**src/rtl/proc_cmd_sequencer_if.sv**
```systemverilog
// -----------------------------------------------------------------------------
// proc_cmd_sequencer_if
// Groups the front-panel inputs, the data-memory write port and the core
// control outputs of the command sequencer.
//   btn        raw 3-bit button bus (asynchronous, bouncy)
//   bytePos    switch value: initial position or algorithm select
//   mem_we     memory write request, held until mem_ack or timeout
//   mem_addr   memory write address
//   mem_wdata  memory write data, {24'b0, latched bytePos}
//   mem_ack    memory accepted the write this cycle
//   alg_sel    selected algorithm
//   cpu_rst    reset to the processor core, 1 = held
//   busy       high while a position write is in flight
//   err        one-cycle pulse on rejected command or write timeout
// Modports: master = the sequencer, slave = the environment driving it.
// -----------------------------------------------------------------------------
interface proc_cmd_sequencer_if;
    logic [2:0]  btn;
    logic [7:0]  bytePos;
    logic        mem_we;
    logic [7:0]  mem_addr;
    logic [31:0] mem_wdata;
    logic        mem_ack;
    logic [1:0]  alg_sel;
    logic        cpu_rst;
    logic        busy;
    logic        err;

    modport master (
        input  btn, bytePos, mem_ack,
        output mem_we, mem_addr, mem_wdata, alg_sel, cpu_rst, busy, err
    );

    modport slave (
        output btn, bytePos, mem_ack,
        input  mem_we, mem_addr, mem_wdata, alg_sel, cpu_rst, busy, err
    );
endinterface

```
**src/rtl/proc_cmd_sequencer.sv**
```systemverilog
// -----------------------------------------------------------------------------
// proc_cmd_sequencer
// Front-panel command controller for the processor. Synchronizes and
// debounces the button bus, turns each fresh press into a command, writes the
// initial byte position into data memory over a req/ack handshake, latches
// the algorithm select and holds the core in reset until a valid START.
// Ports:
//   clk   system clock, rising edge
//   rst   asynchronous reset, active-high
//   bus   proc_cmd_sequencer_if.master (buttons, switches, memory write port,
//         alg_sel, cpu_rst, busy, err)
// -----------------------------------------------------------------------------
module proc_cmd_sequencer #(
    parameter int         DB_CYCLES  = 500000,
    parameter logic [7:0] POS_ADDR   = 8'd0,
    parameter int         WR_TIMEOUT = 16
) (
    input  logic                   clk,
    input  logic                   rst,
    proc_cmd_sequencer_if.master   bus
);

    localparam int CW = $clog2(DB_CYCLES + 1);
    localparam int TW = $clog2(WR_TIMEOUT + 1);
    localparam logic [CW-1:0] DB_MAX  = CW'(DB_CYCLES);
    localparam logic [TW-1:0] WR_LAST = TW'(WR_TIMEOUT - 1);

    localparam logic [2:0] CMD_LOAD_POS = 3'b011;
    localparam logic [2:0] CMD_SEL_ALG  = 3'b110;
    localparam logic [2:0] CMD_START    = 3'b100;
    localparam logic [2:0] CMD_STOP     = 3'b001;

    typedef enum logic [1:0] {
        IDLE  = 2'd0,
        WRITE = 2'd1,
        RUN   = 2'd2
    } state_t;

    state_t        state;
    logic [2:0]    sync1;
    logic [2:0]    sync2;
    logic [2:0]    cand;        // synced value currently being qualified
    logic [CW-1:0] cnt;         // consecutive samples equal to cand (saturates)
    logic [2:0]    db;          // debounced button value
    logic          cmd_valid;   // one-cycle pulse: db went 000 -> nonzero
    logic [2:0]    cmd;
    logic          pos_loaded;
    logic [TW-1:0] wr_cnt;      // cycles spent waiting for mem_ack

    // Button synchronizer, debounce counter and press-event detection.
    // cnt reaching DB_MAX means the last DB_CYCLES synced samples all equalled
    // cand, so cand becomes the debounced value on this edge.
    always_ff @(posedge clk or posedge rst) begin
        if (rst) begin
            sync1     <= 3'b000;
            sync2     <= 3'b000;
            cand      <= 3'b000;
            cnt       <= '0;
            db        <= 3'b000;
            cmd_valid <= 1'b0;
            cmd       <= 3'b000;
        end else begin
            sync1     <= bus.btn;
            sync2     <= sync1;
            cmd_valid <= 1'b0;
            if (sync2 != cand) begin
                cand <= sync2;
                cnt  <= CW'(1);
            end else if (cnt != DB_MAX) begin
                cnt <= cnt + CW'(1);
            end else begin
                cnt <= cnt;
            end
            if (cnt == DB_MAX) begin
                db        <= cand;
                cmd_valid <= (db == 3'b000) && (cand != 3'b000);
                cmd       <= cand;
            end else begin
                db <= db;
            end
        end
    end

    // Command FSM with registered outputs; err defaults low every cycle so
    // it can only pulse.
    always_ff @(posedge clk or posedge rst) begin
        if (rst) begin
            state         <= IDLE;
            bus.mem_we    <= 1'b0;
            bus.mem_addr  <= 8'd0;
            bus.mem_wdata <= 32'd0;
            bus.alg_sel   <= 2'd0;
            bus.cpu_rst   <= 1'b1;
            bus.busy      <= 1'b0;
            bus.err       <= 1'b0;
            pos_loaded    <= 1'b0;
            wr_cnt        <= '0;
        end else begin
            bus.err <= 1'b0;
            case (state)
                IDLE: begin
                    if (cmd_valid) begin
                        case (cmd)
                            CMD_LOAD_POS: begin
                                bus.mem_wdata <= {24'd0, bus.bytePos};
                                bus.mem_addr  <= POS_ADDR;
                                bus.mem_we    <= 1'b1;
                                bus.busy      <= 1'b1;
                                wr_cnt        <= '0;
                                state         <= WRITE;
                            end
                            CMD_SEL_ALG: begin
                                bus.alg_sel <= bus.bytePos[1:0];
                            end
                            CMD_START: begin
                                if (pos_loaded) begin
                                    bus.cpu_rst <= 1'b0;
                                    state       <= RUN;
                                end else begin
                                    bus.err <= 1'b1;
                                end
                            end
                            CMD_STOP: begin
                                state <= IDLE;
                            end
                            default: begin
                                bus.err <= 1'b1;
                            end
                        endcase
                    end else begin
                        state <= IDLE;
                    end
                end
                WRITE: begin
                    // A press during the write is rejected; the write goes on.
                    if (cmd_valid) begin
                        bus.err <= 1'b1;
                    end else begin
                        bus.err <= 1'b0;
                    end
                    if (bus.mem_ack) begin
                        bus.mem_we <= 1'b0;
                        bus.busy   <= 1'b0;
                        pos_loaded <= 1'b1;
                        state      <= IDLE;
                    end else if (wr_cnt == WR_LAST) begin
                        bus.mem_we <= 1'b0;
                        bus.busy   <= 1'b0;
                        bus.err    <= 1'b1;
                        state      <= IDLE;
                    end else begin
                        wr_cnt <= wr_cnt + TW'(1);
                    end
                end
                RUN: begin
                    if (cmd_valid) begin
                        if (cmd == CMD_STOP) begin
                            bus.cpu_rst <= 1'b1;
                            state       <= IDLE;
                        end else begin
                            bus.err <= 1'b1;
                        end
                    end else begin
                        state <= RUN;
                    end
                end
                default: begin
                    bus.mem_we  <= 1'b0;
                    bus.busy    <= 1'b0;
                    bus.cpu_rst <= 1'b1;
                    state       <= IDLE;
                end
            endcase
        end
    end

endmodule
```
**src/flat_wrapper.sv**
```systemverilog
// flat-port wrapper written by rule: the top's interface ports become plain ports
module proc_cmd_sequencer_flat 
#(
    parameter int         DB_CYCLES  = 500000,
    parameter logic [7:0] POS_ADDR   = 8'd0,
    parameter int         WR_TIMEOUT = 16
)
  (clk, rst, bus_btn, bus_bytePos, bus_mem_ack, bus_mem_we, bus_mem_addr, bus_mem_wdata, bus_alg_sel, bus_cpu_rst, bus_busy, bus_err);
  proc_cmd_sequencer_if bus_i ();
  input  logic clk;
  input  logic rst;
  input wire logic [$bits(bus_i.btn)-1:0] bus_btn;
  input wire logic [$bits(bus_i.bytePos)-1:0] bus_bytePos;
  input wire logic [$bits(bus_i.mem_ack)-1:0] bus_mem_ack;
  output wire logic [$bits(bus_i.mem_we)-1:0] bus_mem_we;
  output wire logic [$bits(bus_i.mem_addr)-1:0] bus_mem_addr;
  output wire logic [$bits(bus_i.mem_wdata)-1:0] bus_mem_wdata;
  output wire logic [$bits(bus_i.alg_sel)-1:0] bus_alg_sel;
  output wire logic [$bits(bus_i.cpu_rst)-1:0] bus_cpu_rst;
  output wire logic [$bits(bus_i.busy)-1:0] bus_busy;
  output wire logic [$bits(bus_i.err)-1:0] bus_err;
  assign bus_i.btn = bus_btn;
  assign bus_i.bytePos = bus_bytePos;
  assign bus_i.mem_ack = bus_mem_ack;
  assign bus_mem_we = bus_i.mem_we;
  assign bus_mem_addr = bus_i.mem_addr;
  assign bus_mem_wdata = bus_i.mem_wdata;
  assign bus_alg_sel = bus_i.alg_sel;
  assign bus_cpu_rst = bus_i.cpu_rst;
  assign bus_busy = bus_i.busy;
  assign bus_err = bus_i.err;
  proc_cmd_sequencer #(.DB_CYCLES(DB_CYCLES), .POS_ADDR(POS_ADDR), .WR_TIMEOUT(WR_TIMEOUT)) u_core (.clk(clk), .rst(rst), .bus(bus_i));
endmodule
```
**config.mk**
```make
export PLATFORM = ihp-sg13g2
export DESIGN_NAME = proc_cmd_sequencer_flat
export DESIGN_NICKNAME = d
export VERILOG_FILES = /design/src/rtl/proc_cmd_sequencer_if.sv /design/src/rtl/proc_cmd_sequencer.sv /design/src/flat_wrapper.sv
export SDC_FILE = /design/constraint.sdc
export NUM_CORES = 1
export LEC_CHECK = 0
export BUFFER_PORTS_ARGS = -buffer_cell sg13g2_buf_4
export CAP_MARGIN = 20
export CORE_ASPECT_RATIO = 2
export CORE_UTILIZATION = 54
export CTS_CLUSTER_DIAMETER = 80
export CTS_CLUSTER_SIZE = 4
export DETAILED_ROUTE_END_ITERATION = 10
export GPL_ROUTABILITY_DRIVEN = 0
export GPL_TIMING_DRIVEN = 0
export PLACE_DENSITY = 0.81
export RECOVER_POWER = 25
export SYNTH_ARGS = -nofsm -noshare
export SYNTH_HDL_FRONTEND = slang
export SYNTH_SLANG_ARGS = --single-unit
```
**constraint.sdc**
```tcl
create_clock -name clk -period 1.6 [get_ports clk]
set_input_delay 0.32 -clock clk [delete_from_list [all_inputs] [get_ports clk]]
set_output_delay 0.32 -clock clk [all_outputs]
set_load 0.02 [all_outputs]
```
**ihp-sg13g2_excerpts/config.mk**
```make
# From ihp-sg13g2/config.mk (excerpt)
# A value set with ?= is a default, which the design's own settings replace.
export DONT_USE_CELLS += \
sg13g2_lgcp_1 \
sg13g2_sighold \
sg13g2_slgcp_1 \
sg13g2_dfrbp_2
export CORE_MARGIN ?= 17.5
export PLACE_DENSITY ?= 0.65
export MIN_ROUTING_LAYER    ?= Metal2
export MAX_ROUTING_LAYER    ?= Metal5
```
**ihp-sg13g2_excerpts/tech.lef**
```lef
# From ihp-sg13g2/lef/sg13g2_tech.lef (excerpt)
LAYER Metal2
  TYPE ROUTING ;
  DIRECTION VERTICAL ;
  PITCH 0.48 ;
  WIDTH 0.20 ;
END Metal2
LAYER Metal3
  TYPE ROUTING ;
  DIRECTION HORIZONTAL ;
  PITCH 0.42 ;
  WIDTH 0.20 ;
END Metal3
LAYER Metal4
  TYPE ROUTING ;
  DIRECTION VERTICAL ;
  PITCH 0.48 ;
  WIDTH 0.20 ;
END Metal4
LAYER Metal5
  TYPE ROUTING ;
  DIRECTION HORIZONTAL ;
  PITCH 0.42 ;
  WIDTH 0.20 ;
END Metal5
# From ihp-sg13g2/lef/sg13g2_stdcell.lef (excerpt)
SITE CoreSite
  CLASS CORE ;
  SIZE 0.48 BY 3.78 ;
END CoreSite
```
**ihp-sg13g2_excerpts/setRC.tcl**
```tcl
# From ihp-sg13g2/setRC.tcl (excerpt)
# kohm/um and pF/um, for estimates until the routed wires are extracted.
set_layer_rc -layer Metal2 -resistance 2.53519E-03 -capacitance 1.69121E-04
set_layer_rc -layer Metal3 -resistance 1.54329E-03 -capacitance 1.82832E-04
set_layer_rc -layer Metal4 -resistance 6.31424E-04 -capacitance 1.66454E-04
set_layer_rc -layer Metal5 -resistance 6.84051E-04 -capacitance 8.57431E-05
set_wire_rc -signal -resistance 2.07259E-03 -capacitance 1.73072E-04
set_wire_rc -clock -resistance 2.48603E-03 -capacitance 1.44812E-04
```
**ihp-sg13g2_excerpts/cells.lib**
```liberty
/* An excerpt, not the whole library; the values are those that the flow read. It holds, for a
   selection of cell families, the type with the most instances after synthesis of run 1. Some cells
   of the worst setup path after layout of run 1 are included. Some of that path's arcs have their
   delay table, with only the index points near the path's slews and loads. Of an arc's conditions,
   only those that set its delay on the path are kept. Other cells, attributes and tables are
   omitted. */
/* ihp-sg13g2/lib/sg13g2_stdcell_typ_1p20V_25C.lib */
library (sg13g2_stdcell_typ_1p20V_25C) {
  delay_model : table_lookup;
  capacitive_load_unit (1,pf);
  leakage_power_unit : "1pW";
  time_unit : "1ns";
  voltage_unit : "1V";
  nom_temperature : 25;
  nom_voltage : 1.2;
  operating_conditions (sg13g2_stdcell_typ_1p20V_25C) {
    process : 1;
    temperature : 25;
    voltage : 1.2;
  }
  lu_table_template (TIMING_DELAY_7x7ds1) {
    variable_1 : input_net_transition;
    variable_2 : total_output_net_capacitance;
  }
  cell (sg13g2_buf_1) {
    area : 7.2576;
    cell_leakage_power : 110.317;
    pin (X) {
      direction : "output";
      function : "A";
      timing () {
        related_pin : "A";
        timing_sense : positive_unate;
        timing_type : combinational;
        cell_rise (TIMING_DELAY_7x7ds1) {
          index_1 ("0.0186, 0.0966, 0.174");
          index_2 ("0.039, 0.0648");
          values ( \
            "0.158891, 0.230819", \
            "0.192875, 0.26469", \
            "0.214343, 0.286279" \
          );
        }
      }
    }
    pin (A) {
      direction : "input";
      capacitance : 0.00226339;
      rise_capacitance : 0.00229273;
      fall_capacitance : 0.00223405;
    }
  }
  cell (sg13g2_buf_2) {
    area : 9.072;
    pin (X) {
      direction : "output";
      function : "A";
      timing () {
        related_pin : "A";
        timing_sense : positive_unate;
        timing_type : combinational;
        cell_rise (TIMING_DELAY_7x7ds1) {
          index_1 ("0.174, 0.3294, 0.6408");
          index_2 ("0.001, 0.0468, 0.078");
          values ( \
            "0.117733, 0.190429, 0.234213", \
            "0.152792, 0.229717, 0.272788", \
            "0.200937, 0.287749, 0.330368" \
          );
        }
      }
    }
    pin (A) {
      direction : "input";
      capacitance : 0.00261926;
      rise_capacitance : 0.002663;
      fall_capacitance : 0.00257552;
    }
  }
  cell (sg13g2_dfrbpq_1) {
    area : 48.9888;
    cell_leakage_power : 510.516;
    pin (Q) {
      direction : "output";
      function : "IQ";
      timing () {
        related_pin : "CLK";
        timing_sense : non_unate;
        timing_type : rising_edge;
        cell_fall (TIMING_DELAY_7x7ds1) {
          index_1 ("0.0186, 0.0966");
          index_2 ("0.001, 0.0234");
          values ( \
            "0.154285, 0.209118", \
            "0.191894, 0.246853" \
          );
        }
      }
    }
    pin (CLK) {
      direction : "input";
      capacitance : 0.00276968;
      rise_capacitance : 0.00296935;
      fall_capacitance : 0.00253673;
    }
    pin (D) {
      direction : "input";
      capacitance : 0.00141962;
      rise_capacitance : 0.00140953;
      fall_capacitance : 0.00142972;
    }
    pin (RESET_B) {
      direction : "input";
      capacitance : 0.00508666;
      rise_capacitance : 0.00509659;
      fall_capacitance : 0.00507838;
    }
    ff (IQ,IQN) {
      clear : "RESET_B'";
      clocked_on : "CLK";
      next_state : "D";
    }
  }
  cell (sg13g2_mux2_1) {
    area : 18.144;
    cell_leakage_power : 246.339;
    pin (X) {
      direction : "output";
      function : "(!S*A0)+(S*A1)";
      timing () {
        related_pin : "S";
        timing_sense : negative_unate;
        timing_type : combinational;
        when : "(A0 * !A1)";
        cell_fall (TIMING_DELAY_7x7ds1) {
          index_1 ("0.0966, 0.174, 0.3294, 0.6408");
          index_2 ("0.001, 0.0234");
          values ( \
            "0.171992, 0.237997", \
            "0.193266, 0.259153", \
            "0.223782, 0.289763", \
            "0.268417, 0.334422" \
          );
        }
      }
    }
    pin (A0) {
      direction : "input";
      capacitance : 0.00278055;
      rise_capacitance : 0.00282301;
      fall_capacitance : 0.00273808;
    }
    pin (A1) {
      direction : "input";
      capacitance : 0.00288461;
      rise_capacitance : 0.0029269;
      fall_capacitance : 0.00284232;
    }
    pin (S) {
      direction : "input";
      capacitance : 0.00505031;
      rise_capacitance : 0.00509659;
      fall_capacitance : 0.00500403;
    }
  }
  cell (sg13g2_nand3b_1) {
    area : 12.7008;
    pin (Y) {
      direction : "output";
      function : "!(!A_N*B*C)";
      timing () {
        related_pin : "A_N";
        timing_sense : positive_unate;
        timing_type : combinational;
        cell_fall (TIMING_DELAY_7x7ds1) {
          index_1 ("0.0186, 0.0966, 0.174");
          index_2 ("0.001, 0.0234");
          values ( \
            "0.0761481, 0.214057", \
            "0.107709, 0.245637", \
            "0.127132, 0.265134" \
          );
        }
      }
    }
    pin (A_N) {
      direction : "input";
      capacitance : 0.00222256;
      rise_capacitance : 0.00225252;
      fall_capacitance : 0.00219259;
    }
    pin (B) {
      direction : "input";
      capacitance : 0.00297309;
      rise_capacitance : 0.00307879;
      fall_capacitance : 0.00286738;
    }
    pin (C) {
      direction : "input";
      capacitance : 0.00298984;
      rise_capacitance : 0.00311115;
      fall_capacitance : 0.00286853;
    }
  }
  cell (sg13g2_nor2_1) {
    area : 7.2576;
    cell_leakage_power : 82.9235;
    pin (Y) {
      direction : "output";
      function : "!(A+B)";
    }
    pin (A) {
      direction : "input";
      capacitance : 0.00304068;
      rise_capacitance : 0.00301218;
      fall_capacitance : 0.00306918;
    }
    pin (B) {
      direction : "input";
      capacitance : 0.00291906;
      rise_capacitance : 0.00299277;
      fall_capacitance : 0.00284534;
    }
  }
  cell (sg13g2_nor3_2) {
    area : 16.3296;
    pin (Y) {
      direction : "output";
      function : "!(A+B+C)";
      timing () {
        related_pin : "B";
        timing_sense : negative_unate;
        timing_type : combinational;
        cell_rise (TIMING_DELAY_7x7ds1) {
          index_1 ("0.0966, 0.174, 0.3294");
          index_2 ("0.001, 0.0468");
          values ( \
            "0.0892436, 0.298488", \
            "0.103805, 0.324675", \
            "0.121817, 0.374676" \
          );
        }
      }
    }
    pin (A) {
      direction : "input";
      capacitance : 0.00575969;
      rise_capacitance : 0.00569391;
      fall_capacitance : 0.00582547;
    }
    pin (B) {
      direction : "input";
      capacitance : 0.0057518;
      rise_capacitance : 0.00575015;
      fall_capacitance : 0.00575344;
    }
    pin (C) {
      direction : "input";
      capacitance : 0.00557185;
      rise_capacitance : 0.00574315;
      fall_capacitance : 0.00540054;
    }
  }
  cell (sg13g2_xnor2_1) {
    area : 14.5152;
    cell_leakage_power : 194.767;
    pin (Y) {
      direction : "output";
      function : "!(A^B)";
    }
    pin (A) {
      direction : "input";
      capacitance : 0.00562179;
      rise_capacitance : 0.00565498;
      fall_capacitance : 0.0055886;
    }
    pin (B) {
      direction : "input";
      capacitance : 0.00508831;
      rise_capacitance : 0.00510961;
      fall_capacitance : 0.00506701;
    }
  }
}
```
==> Cells and area after synthesis of run 1, for the excerpt's cell types <==
{ "synth_cells_by_type": {"columns": ["lib_cell", "n", "area_um2"], "rows": [
  ["dfrbpq_1", 53, 2596.4],
  ["buf_1", 38, 275.8],
  ["nor2_1", 23, 166.9],
  ["mux2_1", 15, 272.2],
  ["xnor2_1", 14, 203.2],
  ["buf_2", 2, 18.1],
  ["nor3_2", 1, 16.3],
  ["nand3b_1", 1, 12.7],
  ["types not in the excerpt (21)", 101, 994.3],
  ["all cells", 248, 4556.0]
]} }

==> Worst setup path after layout of run 1, arc by arc <==
Extracted parasitics: loads include the wires, and delays are computed at the effective capacitance, not at the whole load.
{ "layout_path_start": {"path_type": "reg-to-reg", "launch_clk_at_ns": 0.2279} }
{ "layout_path_arcs": {"columns": ["lib_cell", "pins", "edge_in_out", "wire_delay_in_ns", "input_transition_ns", "load_cap_pF", "cell_delay_ns", "t_out_ns"], "rows": [
  ["dfrbpq_1", "CLK -> Q", "rise -> fall", 0.0000, 0.0465, 0.0204, 0.2152, 0.4430],
  ["nand3b_1", "A_N -> Y", "fall -> fall", 0.0002, 0.0703, 0.0215, 0.2234, 0.6666],
  ["nor3_2", "B -> Y", "fall -> rise", 0.0003, 0.1990, 0.0231, 0.2155, 0.8824],
  ["buf_2", "A -> X", "rise -> rise", 0.0006, 0.1868, 0.0230, 0.1556, 1.0386],
  ["buf_1", "A -> X", "rise -> rise", 0.0000, 0.0612, 0.0558, 0.2233, 1.2619],
  ["mux2_1", "S -> X", "rise -> fall", 0.0014, 0.2314, 0.0047, 0.2155, 1.4788]
]} }
{ "layout_capture": {"t_arrival_ns": 1.4788, "required_time_ns": 1.7132, "slack_ns": 0.2344} }

==> metrics.sh, run 1 <==
GRT_START_MAX_NET_PINS=9
YS_SEQ_ELEMENTS=53
SWITCHINGPOWER_uW=357.4
PERIOD_SHARE_PCT=85.35
DETAIL_ROUTE.ITER0.VIOLATIONS=162
FINAL_NETS=344
VIA_COUNT=1846
METAL2_LENGTH_MICRONS=4636
HIGHEST_ACHIEVABLE_CLOCK_RATE_MHz=732.3
STATIC-LEAKAGE-POWER_nW=190.3
GLOBAL_ROUTE.USAGE.TOTAL_PCT=7.008
PWR-SHARE-COMB_PCT=4.9
FINALCRITICALPERIOD_PS=1366
MOST-COMMON-LAYOUT-CELLS='dfrbpq_1 (53), buf_1 (51), buf_4 (36)'
SYNTH_TOP_AREA_CELL='dfrbpq_1'
VIA_COUNT_OF_THE_FIRST_GLOBAL_ROUTING_PASS=1905
CP.BUFFERS_INVERTERS=2
CRITICAL_PATH.TOP_DELAY_FAMILY='simple AND/OR/NAND/NOR gates'
START_UTIL_PCT=56.78
GRT_FIRST_PASS_WIRELENGTH_MICRONS=12380
TIMING.CLOCK.SKEW_PS=4.510
POSTCTSHOLDBUFS=0
NUMBER_OF_ENDPOINTS_FAILING_SETUP_AT_THE_FINAL_STAGE=0
DRT_PRE_ANTENNA_ITERS=4
WORSTSKEWPAIRLATENCY_PS=230
CELL_INTERNAL_PWR_mW=2.040
WORST_PATH_MAX_DELAY_CELL='dfrbpq_1'
INITIAL_ANTENNA_VIOLATION_COUNT=0
WORSTPATHCELLLIST='nand3b_1 > nor3_2 > buf_2 > buf_1 > mux2_1'
ROUTED_VIA_COUNT_DIVIDED_BY_CELL_COUNT=5.577
WORSTSETUPSTARTPOINTTYPE='register'
ROUTE.DETAILED.DRC=0
REG2REG_SETUP_SLACK_PS=230
PLACE.PORT_BUFFERS=27
CTS-ROOT-BUF='buf_4'
TIMING.SLEW.HEADROOM_PCT=90.77
DIE-WIDTH_MICRONS=99.95
CRITICAL_PATH_SINK_TYPE='register'
DIE-HEIGHT_MICRONS=164.9
DIE_AREA_SQ_MM=0.01648
CRIT_ARRIVAL_PS=1480
TIMING_WORST_SETUP_PATH_TYPE='register to register'
SYNTHESIS.AREA_SQ_MM=0.004556
ROUTED_WIRE_LENGTH_PER_INSTANCE_MICRONS=23.44
FLOORPLAN.TAPCELLS=0
HOLD_VIOLATIONS=0
DETAILROUTE.WIRELENGTH.METAL3_MICRONS=2897
GRT_SETUP_UNREPAIRED='no'
FINAL_CORE_UTIL_PCT=67.48
PLACE_HPWL_MICRONS=6172
YS_TOP_CELLS_BY_AREA='dfrbpq_1 (57%), buf_1 (6.1%), mux2_1 (6.0%), xnor2_1 (4.5%), nor2_1 (3.7%)'
CLOCK_TREE_FROM_TRITONCTS='done'
GLOBALROUTE.TOTALOVERFLOW=0
FLOORPLAN.IO_PINS=60
REGISTER_CLOCK_PIN_SLEW_ON_THE_REPORTED_WORST_SETUP_AND_HOLD_PATHS_PS=50
STATUS='finished clean'
YOSYSTOPAREACELLSHARE_PCT=56.99
SYN-MEAN-INSTANCE-AREA_SQ_UM=18.37
CTS_INSERTED_BUFFERS=9
YOSYSSEQAREASHARE_PCT=56.99
CTS_SETUP_BUFFERS=0
AREA.GROWTH.SYNTH_TO_FINAL_PCT=18.84
CLOCKBUFFERDEPTH=2
NUMCLOCKSINKS=53
ROWS=33
SYN_INST=248
ROUTED_WIRE_LENGTH_MICRONS=7759
CORE_AREA_SQ_MM=0.008023
HP-CLASS='register to register'
CRITICAL-PATH-MAX-STAGE-DELAY_PS=220
DPL-INSTANCE-AREA_SQ_MM=0.005267
WORST_SLEW_PIN_SLEW_PS=231.5
POST_CTS.RESIZED_INSTANCES=0
SYNTH.LIB_CELLS_USED.DISTINCT=29
POWER_DENSITY_mW_PER_MM2=442.9
IR_DROP_V=0.004598
DRIVE_ABOVE_1_SHARE_PCT=12.08
P_SW_SHARE_PCT=14.90
ANTENNA_VIOLATING_NETS_POST_ROUTE=0
CLKPWRFRAC_PCT=20.3
TIMING.CRITICAL_PATH.FANOUT_MAX=8
WORST-ENDPOINT-REQUIRED_PS=1710
CTS_H_TREE_DEPTH=3
FILLER_CELL_COUNT=390
MAXSLEWVIOLCOUNT=0
YS_WARN_COUNT=1
CAP_VIOLATIONS=0
METAL4WIRELENGTH_MICRONS=225
MOST_COMMON_CELL_AFTER_LAYOUT_FILL_AND_TAPS_ASIDE='dfrbpq_1'
ANTENNA_CELLS_INSERTED=0
PINS_OVER_THEIR_FANOUT_LIMIT=0
SEQUENTIAL_GROUP_SHARE_OF_TOTAL_POWER_PCT=74.8
FINAL_DESIGN_AREA_NO_FILL_SQ_MM=0.005414
[logic make-up (layout without fill, tap and decap cells)]
logic type / after synthesis / after routing / synth area share, %
mux: 15 / 15 / 5.974
compound gates: 22 / 22 / 5.018
flops: 53 / 53 / 56.99
buf+inv: 58 / 110 / 9.399
other cells: 1 / 32 / 0.1593
xor+xnor: 18 / 18 / 5.735
simple gates: 81 / 81 / 16.73
[power groups by stage]
stage	sequential, mW	clock [mW]	combinational [mW]
6_report	1.79	0.486	0.117
5_1_grt	1.79	0.544	0.131
4_1_cts	1.79	0.498	0.114
3_5_place_dp	1.82	0	0.114
3_3_place_gp	1.82	0	0.104
2_1_floorplan	1.82	0	0.0745
[flip-flops by register name (all words and copies together), names as in the netlist, 2 cells and up]
name / cells
u_core.bus.mem_wdata: 8
u_core.cand: 3
u_core.wr_cnt: 5
u_core.db: 3
u_core.sync2: 3
u_core.sync1: 3
u_core.bus.alg_sel: 2
u_core.state: 2
u_core.cnt: 19
[stage by stage]
| step | power, mW | setup TNS, ps | hold WS [ps] | instances | setup slack, ps |
|---|---|---|---|---|---|
| finish | 2.398 | 0 | 197.8 | 331 | 234.4 |
| global route | 2.468 | 0 | 205.4 | 331 | 140.0 |
| CTS | 2.406 | 0 | 161.4 | 331 | 221.1 |
| detailed placement | 1.933 | 0 | 187.2 | 319 | 286.8 |
| global placement | 1.926 | -12720 | 184.7 | 306 | -246.8 |
| floorplan | 1.893 | 0 | 183.6 | 279 | 144.2 |
[worst paths after layout]
check / startpoint / depth (start not counted) / endpoint
min: u_core.sync1[0] / 0 / u_core.sync2[0]
max reg2reg: u_core.db[2] / 5 / u_core.bus.mem_wdata[3]
max: u_core.db[2] / 5 / u_core.bus.mem_wdata[3]
max in group asynchronous: rst / 5 / u_core.bus.mem_wdata[4]
min in group asynchronous: rst / 3 / u_core.cnt[6]
min reg2reg: u_core.sync1[0] / 0 / u_core.sync2[0]
[cells in the mapped netlist, drive strengths merged]
cell type  count
mux2          15
or3            5
and2           2
o21ai          6
nand3b         1
dfrbpq        53
a21oi          9
buf           44
inv           14
and4           3
a221oi         2
tielo          1
nand4          5
nor2          24
nand2b         6
xnor2         14
nand3          6
nor2b          1
nor3           8
or2            1
nor4           9
xor2           4
a21o           5
or4            2
nand2          8
[area by class of cell]
class | count | area [sq um] | share of cell area, %
clock inverter | 3 | 16.33 | 0.3016
buffer | 44 | 352.0 | 6.501
multi-input combinational | 136 | 1524 | 28.15
inverter | 14 | 76.20 | 1.408
sequential | 53 | 2596 | 47.96
timing repair buffer | 40 | 486.3 | 8.981
tie | 32 | 232.2 | 4.290
clock buffer | 9 | 130.6 | 2.413
[metal layers]
| metal | up-vias | share of wire (%) | global-route usage (%) |
|---|---|---|---|
| Metal5 | - | 0 | 0 |
| Metal3 | 39 | 37 | 8.784 |
| Metal2 | 830 | 60 | 19.94 |
| Metal1 | 977 | - | - |
| Metal4 | 0 | 2.9 | 0.5515 |
(Power assumes the default switching activity.)
==> run 2, diff against run 1 <==
--- a/config.mk
+++ b/config.mk
@@ -5,13 +5,12 @@
 export SDC_FILE = /design/constraint.sdc
 export NUM_CORES = 1
 export LEC_CHECK = 0
-export BUFFER_PORTS_ARGS = -buffer_cell sg13g2_buf_4
 export CAP_MARGIN = 20
-export CORE_ASPECT_RATIO = 2
-export CORE_UTILIZATION = 54
+export CORE_UTILIZATION = 61
 export CTS_CLUSTER_DIAMETER = 80
 export CTS_CLUSTER_SIZE = 4
 export DETAILED_ROUTE_END_ITERATION = 10
+export DONT_BUFFER_PORTS = 1
 export GPL_ROUTABILITY_DRIVEN = 0
 export GPL_TIMING_DRIVEN = 0
 export PLACE_DENSITY = 0.81
==> metrics.sh, run 2 (synthesized netlist as in run 1, its figures left out) <==
REGISTER_CLOCK_PIN_SLEW_ON_THE_REPORTED_WORST_SETUP_AND_HOLD_PATHS_PS=50  # about the same
FLOORPLAN.TAPCELLS=0  # unchanged
IR_DROP_V=0.003822  # -17%
ANTENNA_CELLS_INSERTED=0  # unchanged
DIE_AREA_SQ_MM=0.01474  # -11%
GRT_SETUP_UNREPAIRED='no'
HOLD_VIOLATIONS=0  # unchanged
TIMING_WORST_SETUP_PATH_TYPE='register to register'
PRECTSSETUPSLACK_PS=308.6  # +21.80 ps
INITIAL_ANTENNA_VIOLATION_COUNT=0  # unchanged
VIA_COUNT_OF_THE_FIRST_GLOBAL_ROUTING_PASS=1779  # -6.6%
POSTCTSHOLDBUFS=0  # unchanged
STATIC-LEAKAGE-POWER_nW=157.1  # -17%
LARGEST_REGISTER='u_core.cnt'
FLOORPLAN.IO_PINS=60  # unchanged
PLACE_HPWL_MICRONS=5393  # -13%
AREA.GROWTH.SYNTH_TO_FINAL_PCT=10.39
MOST-COMMON-LAYOUT-CELLS='dfrbpq_1 (53), buf_1 (52), tielo (32)'
LARGEST_REGISTER_FFS=19  # unchanged
ROWS=22  # -33%
CLOCK_TREE_FROM_TRITONCTS='done'
ANTENNA_VIOLATING_NETS_POST_ROUTE=0  # unchanged
CTS-ROOT-BUF='buf_4'
CRIT_ARRIVAL_PS=1410  # -70 ps
ROUTED_WIRE_LENGTH_PER_INSTANCE_MICRONS=22.57  # -3.7%
WORSTSKEWPAIRLATENCY_PS=230  # about the same
NUMCLOCKSINKS=53  # unchanged
DRT_PRE_ANTENNA_ITERS=4  # unchanged
WORST_SLEW_PIN_SLEW_PS=227.9  # -3.517 ps
POST-LAYOUT-TOTAL-POWER_mW=2.369  # -1.2%
POST_CTS.RESIZED_INSTANCES=0  # unchanged
START_UTIL_PCT=63.76  # +7.0 points
WORST-ENDPOINT-REQUIRED_PS=1710  # about the same
FILLER_CELL_COUNT=319  # -18%
CAP_VIOLATIONS=0  # unchanged
CTS_INSERTED_BUFFERS=9  # unchanged
GLOBAL_ROUTE.USAGE.TOTAL_PCT=6.770  # -0.24 points
TIMING.CRITICAL_PATH.FANOUT_MAX=8  # unchanged
CLOCKBUFFERDEPTH=2  # unchanged
DIE-HEIGHT_MICRONS=121.4  # -26%
NUMBER_OF_ENDPOINTS_FAILING_SETUP_AT_THE_FINAL_STAGE=0  # unchanged
MAXSLEWVIOLCOUNT=0  # unchanged
PNR_WORST_SETUP_SLACK_PS=302.2  # +67.79 ps
WHS_ENDPOINT='u_core.sync1[1]'
GRT_START_MAX_NET_PINS=9  # unchanged
GLOBALROUTE.TOTALOVERFLOW=0  # unchanged
DRIVE_ABOVE_1_SHARE_PCT=5.574  # -6.5 points
HOLD-PATH-CELL-COUNT=0  # unchanged
TIMING.CLOCK.SKEW_PS=2.934  # -1.575 ps
TIMING.SLEW.HEADROOM_PCT=90.91  # +0.14 points
CTS_H_TREE_DEPTH=3  # unchanged
STATUS='finished clean'
MOST_COMMON_CELL_AFTER_LAYOUT_FILL_AND_TAPS_ASIDE='dfrbpq_1'
HP-CLASS='primary input to register'
POWER_DENSITY_mW_PER_MM2=471.1  # +6.4%
CTS_SETUP_BUFFERS=0  # unchanged
HOLD_START='bus_btn[1]'
FINAL_NETS=318  # -7.6%
ROUTED_WIRE_LENGTH_MICRONS=6884  # -11%
GRT_FIRST_PASS_WIRELENGTH_MICRONS=10890  # -12%
HIGHEST_ACHIEVABLE_CLOCK_RATE_MHz=770.5  # +5.2%
DIE-WIDTH_MICRONS=121.4  # +21%
WORST_R2R_PATH_DEPTH=5  # unchanged
CRITICAL_PATH_SINK_TYPE='register'
DETAIL_ROUTE.ITER0.VIOLATIONS=43  # -73%
FINALCRITICALPERIOD_PS=1298  # -67.79 ps
PINS_OVER_THEIR_FANOUT_LIMIT=0  # unchanged
CRIT-REG2REG-LAUNCH='u_core.db[0]'
REG2REG_SETUP_SLACK_PS=300  # +70 ps
REG2REG_TO='u_core.bus.mem_wdata[1]'
WORSTSETUPSTARTPOINTTYPE='register'
PLACE.PORT_BUFFERS=0  # -100%
CORE_AREA_SQ_MM=0.007145  # -11%
VIA_COUNT=1685  # -8.7%
WHS_PS=117.2  # -80.56 ps
ROUTED_VIA_COUNT_DIVIDED_BY_CELL_COUNT=5.525  # -0.94%
ROUTE.DETAILED.DRC=0  # unchanged
PERIOD_SHARE_PCT=81.11  # -4.2 points
TOP_REGS='u_core.cnt: 19 flops, u_core.bus.mem_wdata: 8 flops, u_core.wr_cnt: 5 flops'
==> run 2: worst max-delay path by stage <==
stage | to | start | depth (start not counted) | slack (ps)
global route | u_core.bus.mem_wdata[5] | u_core.db[0] | 5 | 200
global placement | u_core.bus.err | rst | 1 | -160
floorplan | u_core.bus.alg_sel[0] | rst | 1 | 140
finish | u_core.bus.mem_wdata[1] | u_core.db[0] | 5 | 300
detailed placement | u_core.bus.mem_wdata[5] | u_core.db[0] | 5 | 310
CTS | u_core.bus.mem_wdata[5] | u_core.db[0] | 5 | 290
==> run 2: where the power goes <==
group          total (mW)  switching [mW]  internal [mW]
Clock               0.478           0.265          0.213
Combinational      0.0955          0.0676         0.0279
Sequential           1.80          0.0119           1.78
==> run 2: metrics by stage <==
stage | TNS (ps) | instance area (sq um) | utilization [%] | std cells
2_1_floorplan | 0 | 4781 | - | 279
3_3_place_gp | -7882 | 4781 | 66.91 | 279
3_5_place_dp | 0 | 4883 | 68.33 | 293
4_1_cts | 0 | 5030 | 70.39 | 305
5_1_grt | 0 | 5030 | 70.39 | 305
6_report | 0 | 5030 | 70.39 | 305
==> run 2: layer usage <==
metal	wire, microns	global-route usage, %	part of all wire (%)
Metal5	0	0	0
Metal2	3613	16.67	52
Metal4	105	0	1.5
Metal3	3165	11.05	46
==> run 2: worst max-delay path: stages (launching register included) <==
cell,delay [ps]
dfrbpq_1,230
nand3b_1,200
nor3_2,190
buf_2,130
buf_1,210
mux2_1,210
==> run 2: final cells by class <==
cell class | count | area [sq um] | share of cell area (%)
clock buffers | 9 | 130.6 | 2.597
tie cells | 32 | 232.2 | 4.618
inverters | 14 | 76.20 | 1.515
plain buffers | 44 | 352.0 | 6.999
clock inverters | 3 | 16.33 | 0.3247
flip-flops and latches | 53 | 2596 | 51.62
repair buffers | 14 | 101.6 | 2.020
multi-input cells | 136 | 1524 | 30.30
